`config.mk`:
```
export PLATFORM = ihp-sg13g2
export DESIGN_NAME = sensor_cmd_dispatcher
export DESIGN_NICKNAME = d
export VERILOG_FILES = /design/src/rtl/sensor_cmd_dispatcher_pkg.sv /design/src/rtl/cmd_timeout_counter.sv /design/src/rtl/sensor_cmd_dispatcher.sv
export SDC_FILE = /design/constraint.sdc
export NUM_CORES = 1
export LEC_CHECK = 0
export BUFFER_PORTS_ARGS = -buffer_cell sg13g2_buf_2
export CAP_MARGIN = 10
export CORE_MARGIN = 35
export CORE_UTILIZATION = 40
export CTS_CLUSTER_DIAMETER = 150
export DETAILED_ROUTE_END_ITERATION = 6
export PLACE_DENSITY = 0.68
export SETUP_SLACK_MARGIN = 0.15
export SYNTH_ARGS = -nofsm -noshare
export SYNTH_HDL_FRONTEND = slang
export SYNTH_SLANG_ARGS = --single-unit
export TNS_END_PERCENT = 50
```
`constraint.sdc`:
```
create_clock -name clk -period 1.7 [get_ports clk]
set_clock_uncertainty 0.15 [all_clocks]
set_input_delay 0.255 -clock clk [delete_from_list [all_inputs] [get_ports clk]]
set_output_delay 0.255 -clock clk [all_outputs]
set_load 0.005 [all_outputs]
```
`src/rtl/sensor_cmd_dispatcher_pkg.sv`:
```
// Shared definitions for the sensor command dispatcher and the sensor controllers it drives.
package sensor_cmd_dispatcher_pkg;

    localparam int unsigned CmdWidth   = 4;
    localparam int unsigned AddrWidth  = 5;
    localparam int unsigned NumSensors = 8;
    localparam int unsigned SelWidth   = 3;

    typedef enum logic [1:0] {
        StIdle     = 2'd0,
        StWaitAddr = 2'd1,
        StDispatch = 2'd2
    } state_e;

    // Command codes understood by the sensor controllers.
    typedef enum logic [CmdWidth-1:0] {
        CmdNop       = 4'h0,
        CmdReadTemp  = 4'h1,
        CmdReadHumid = 4'h2,
        CmdReadPress = 4'h3,
        CmdCalibrate = 4'h4,
        CmdReset     = 4'h5,
        CmdSleep     = 4'h6,
        CmdWake      = 4'h7
    } cmd_code_e;

    function automatic logic [NumSensors-1:0] sensor_onehot(input logic [SelWidth-1:0] idx);
        logic [NumSensors-1:0] sel;
        sel      = '0;
        sel[idx] = 1'b1;
        return sel;
    endfunction

endpackage

```
`src/rtl/cmd_timeout_counter.sv`:
```
// Inter-byte timeout counter: counts enabled cycles, expired when it reaches TIMEOUT_CYCLES-1.
module cmd_timeout_counter #(
    parameter int unsigned TIMEOUT_CYCLES = 50_000_000
) (
    input  logic clk,
    input  logic rst_n,
    input  logic clear,
    input  logic enable,
    output logic expired
);

    localparam int unsigned CntWidth = (TIMEOUT_CYCLES > 1) ? $clog2(TIMEOUT_CYCLES) : 1;

    logic [CntWidth-1:0] count_q, count_d;

    assign expired = (count_q == CntWidth'(TIMEOUT_CYCLES - 1));

    always_comb begin
        count_d = count_q;
        if (clear) begin
            count_d = '0;
        end else if (enable && !expired) begin
            count_d = count_q + CntWidth'(1);
        end
    end

    always_ff @(posedge clk or negedge rst_n) begin
        if (!rst_n) begin
            count_q <= '0;
        end else begin
            count_q <= count_d;
        end
    end

endmodule

```
`src/rtl/sensor_cmd_dispatcher.sv`:
```
// Decodes two-byte host frames (command, address) and hands the command to one sensor controller.
module sensor_cmd_dispatcher
    import sensor_cmd_dispatcher_pkg::*;
#(
    parameter int unsigned TIMEOUT_CYCLES = 50_000_000,
    parameter int unsigned NUM_SENSORS    = 8
) (
    input  logic                   clk,
    input  logic                   rst_n,
    input  logic [7:0]             rx_data,
    input  logic                   rx_done,
    input  logic [NUM_SENSORS-1:0] cmd_ack,
    output logic [CmdWidth-1:0]    cmd_out,
    output logic [AddrWidth-1:0]   addr_out,
    output logic [NUM_SENSORS-1:0] cmd_valid,
    output logic                   cmd_error,
    output logic                   overrun,
    output logic                   busy
);

    state_e                 state_q, state_d;
    logic [CmdWidth-1:0]    cmd_q, cmd_d;
    logic [AddrWidth-1:0]   addr_q, addr_d;
    logic [NUM_SENSORS-1:0] valid_q, valid_d;
    logic                   err_q, err_d;
    logic                   ovr_q, ovr_d;
    logic                   expired;

    // Timer only runs while waiting for the address byte; any other state holds it at zero.
    cmd_timeout_counter #(
        .TIMEOUT_CYCLES(TIMEOUT_CYCLES)
    ) u_timeout (
        .clk    (clk),
        .rst_n  (rst_n),
        .clear  (state_q != StWaitAddr),
        .enable ((state_q == StWaitAddr) && !rx_done),
        .expired(expired)
    );

    always_comb begin
        state_d = state_q;
        cmd_d   = cmd_q;
        addr_d  = addr_q;
        valid_d = valid_q;
        err_d   = 1'b0;
        ovr_d   = 1'b0;
        unique case (state_q)
            StIdle: begin
                if (rx_done) begin
                    if (rx_data[7:4] == 4'h0) begin
                        cmd_d   = rx_data[CmdWidth-1:0];
                        state_d = StWaitAddr;
                    end else begin
                        err_d = 1'b1;
                    end
                end
            end
            StWaitAddr: begin
                // A byte arriving on the expiry cycle wins over the timeout.
                if (rx_done) begin
                    if (rx_data[7:3] == 5'h00) begin
                        addr_d  = rx_data[AddrWidth-1:0];
                        valid_d = sensor_onehot(rx_data[SelWidth-1:0]);
                        state_d = StDispatch;
                    end else begin
                        err_d   = 1'b1;
                        state_d = StIdle;
                    end
                end else if (expired) begin
                    err_d   = 1'b1;
                    state_d = StIdle;
                end
            end
            StDispatch: begin
                if (cmd_ack[addr_q[SelWidth-1:0]]) begin
                    valid_d = '0;
                    state_d = StIdle;
                end
                if (rx_done) begin
                    ovr_d = 1'b1;
                end
            end
            default: begin
                state_d = StIdle;
                valid_d = '0;
            end
        endcase
    end

    always_ff @(posedge clk or negedge rst_n) begin
        if (!rst_n) begin
            state_q <= StIdle;
            cmd_q   <= '0;
            addr_q  <= '0;
            valid_q <= '0;
            err_q   <= 1'b0;
            ovr_q   <= 1'b0;
        end else begin
            state_q <= state_d;
            cmd_q   <= cmd_d;
            addr_q  <= addr_d;
            valid_q <= valid_d;
            err_q   <= err_d;
            ovr_q   <= ovr_d;
        end
    end

    assign cmd_out   = cmd_q;
    assign addr_out  = addr_q;
    assign cmd_valid = valid_q;
    assign cmd_error = err_q;
    assign overrun   = ovr_q;
    assign busy      = (state_q != StIdle);

endmodule

```
==> results.md <==
- Max incr delay on CP: 0.25 ns
- CTS sink cnt: 47
- Initial drt markers: 124
- Vias in the first global route: 2112
- RSZ-0062 raised after global routing: yes
- Final hold vios: 0
- Antenna-violating nets left: 0
- Number of cells on the critical path: 6
- Final setup viols: 0
- Worst-Margin Slew: 0.2722 ns
- Crit Path Category: reg -> reg
- Final Cycle Share: 88.57%
- Tot GR Track Use: 3.877%
- Syn. warnings: 1
- Post-Synthesis Cells: 250
- Synthesized Nets: 269
- Share of cells above drive strength 1: 23.73%
- Multi-input gate area: 2070 sq um
- R2R Setup Slk: 0.19 ns
- Overflow after GRT: 0
- Setup TNS: 0 ns
- Max stage delay cell, worst path: and4_2
- Initial antenna violation count: 0
- Via/cell ratio: 6.532
- # rows: 27
- Chip height: 175.7 um
- Per-cell routed wire length: 27.73 um
- Pin count of the biggest net entering global routing: 9
- WL final: 8764 um
- Hold Startpoint: rx_data[3]
- CORE AREA: 10780 sq um
- Critical Path Sink Type: register
- Synth area leader: dfrbpq_1
- Wl on Metal2: 5465 um
- Cell Count, Final, Fillers Out: 316
- Critical R2R Launch: u_timeout.count_q[1]$_DFFE_PN0P_
- Dpl cells: 304
- Yosys top cell area share: 51.50%
- Global-route wire length before repair: 13700 um
- Hold path depth: 2
- Via Count: 2064
- Reg area: 2302 sq um
- Ys flop type: dfrbpq_1
- Rel. slew slack: 89.14%
- Yosys reg bits: 47
- R2R depth: 6
- Leakage: 375.0 nW
- Longest Clk Path Bufs: 2
- Synthesized area per cell: 17.88 sq um
- Fmax: 664.2 MHz
- Critical path, cell by cell: and4_2 > and4_2 > nand4_1 > buf_2 > or3_2 > a21oi_2
- Clk Latency, worst-skew pair: 0.23 ns
- Pins over their fanout limit: 0
- PwrDens: 407.8 nW/um^2
- TritonCTS clock tree: built
- WHS Endpoint: cmd_out[3]$_DFFE_PN0P_
- Period minus WS final: 1.506 ns
- VDD IR-drop max: 7171 uV
- Initial Utilization: 41.48%
- RD Place Congestion: 0.4546
- Die area: 30880 sq um
- Detailed placement HPWL: 6892 um
- Top-Level Pins: 39
- Required time worst endpoint: 1.65 ns
- Die Wd: 175.7 um
- Bufs and invs on worst path: 1
- Post-synthesis sequential area ratio: 51.50%
- DR WL Metal4: 143 um
- Number of port buffers: 38
- Synthesis-to-layout area growth: 13.92%
- Post-synth cell types: 28
- Tap cell count: 0
- Top Family by Delay on Critical Path: simple AND/OR/NAND/NOR gates
- Hold Path Class: in -> reg
- Cts bufs inserted: 9
- Worst-path fanout max: 5
- CTS H-tree lvls: 3
- Worst-path clk slew: 0.04 ns
- Clock Tree Root: buf_4
- Drt drc: 0
- Largest cells by area after synthesis: dfrbpq_1 (52%), nand3_1 (3.7%), o21ai_1 (3.4%)
- Fillers: 641
- Initial DRT Pass Iterations: 4
- WL Metal3: 3155 um
- Syn Std Cell Area: 4471 sq um
- Fin nets: 336
- Antenna cells: 0
- Hold WS: 0.09632 ns
- Status: finished, final reports clean
- WP data arrival: 1.46 ns
- CP dominant cell by count: and4_2
- Startpoint Class: register
- RR Endpoint: u_timeout.count_q[12]$_DFFE_PN0P_
- Slew Limit Fails: 0
- Maximum Capacitance Violations: 0
where the power goes:
group | internal, mW | switching, mW | total (mW)
Clock | 0.196 | 0.232 | 0.429
Combinational | 0.0529 | 0.0565 | 0.109
Sequential | 1.53 | 0.0101 | 1.54
registers in the layout, indices dropped and copies added, names as in the netlist:
register	count
state_q	2
cmd_valid	8
cmd_out	4
addr_out	5
cmd_error	1
overrun	1
u_timeout.count_q	26
worst max-delay path by stage:
stage                                startpoint                           endpoint
2_1_floorplan  u_timeout.count_q[1]$_DFFE_PN0P_   u_timeout.count_q[4]$_DFFE_PN0P_
3_3_place_gp   u_timeout.count_q[0]$_DFFE_PN0P_   u_timeout.count_q[3]$_DFFE_PN0P_
3_5_place_dp   u_timeout.count_q[1]$_DFFE_PN0P_   u_timeout.count_q[3]$_DFFE_PN0P_
4_1_cts        u_timeout.count_q[1]$_DFFE_PN0P_  u_timeout.count_q[13]$_DFFE_PN0P_
5_1_grt        u_timeout.count_q[1]$_DFFE_PN0P_  u_timeout.count_q[23]$_DFFE_PN0P_
6_report       u_timeout.count_q[1]$_DFFE_PN0P_  u_timeout.count_q[12]$_DFFE_PN0P_
final cells by class:
cell class / instances / area share (%)
inverters: 6 / 0.6413
clock inverters: 1 / 0.1069
flip-flops and latches: 47 / 45.21
multi-input cells: 188 / 40.65
clock buffers: 9 / 2.565
repair buffers: 65 / 10.83
what timing repair did:
action                                  CTS  global route
setup buffers                             1             1
endpoints found under the setup margin    4            12
gates resized for setup                   1             4
pin swaps                                 1             1
hold buffers                              0             0
per-layer routing:
layer | vias up | GRT usage (%) | part of all wire, %
Metal5 | - | 0 | 0
Metal4 | 0 | 0 | 1.6
Metal3 | 36 | 5.022 | 36
Metal2 | 961 | 11.16 | 62
Metal1 | 1067 | - | -
synth_stat cells (7+ instances only):
| cell | n |
|---|---|
| dfrbpq_1 | 47 |
| nor2_1 | 21 |
| nand3_1 | 18 |
| nand2_1 | 17 |
| o21ai_1 | 17 |
| nand4_1 | 13 |
| a21o_1 | 10 |
| and2_1 | 10 |
| nand2b_1 | 9 |
| a21oi_2 | 8 |
| buf_1 | 8 |
| mux2_1 | 8 |
| nor3_1 | 8 |
| or3_2 | 8 |
| and4_1 | 7 |
through the flow:
stage / worst slack (ns) / area, sq um / power [mW] / util (%)
finish: 0.1943 / 5093 / 2.077 / 47.26
floorplan: 0.2545 / 4471 / 1.595 / -
CTS: 0.1663 / 5066 / 2.091 / 47.00
detailed placement: 0.08781 / 4921 / 1.669 / 45.66
global placement: 0.1701 / 4921 / 1.668 / 45.66
global route: 0.1208 / 5093 / 2.139 / 47.26
layout by cell type, fill, tap and decap left out:
cell type	count
mux4_1	2
nor2_1	21
nand3b_1	3
nor4_1	6
nand2_1	17
mux2_1	8
dfrbpq_1	47
and4_2	2
nor3_1	6
nand3_1	18
buf_4	9
nor3_2	2
nor2b_1	6
xnor2_1	3
a21o_1	10
buf_2	44
nor4_2	1
and2_1	10
or3_2	8
inv_1	7
xor2_1	6
and4_1	6
or3_1	1
buf_1	21
or4_2	1
o21ai_1	17
a21oi_2	8
a21oi_1	4
nand2b_1	9
nand4_1	13
kinds of logic after synthesis:
group | after synthesis | synth area share, %
buffers and inverters | 15 | 2.557
DFF | 47 | 51.50
xor gates and xnor gates | 9 | 2.922
and+or+nand+nor | 130 | 28.37
muxes | 10 | 4.951
AOI/OAI and AO/OA | 39 | 9.700
Power figures use the tool's default switching activity.
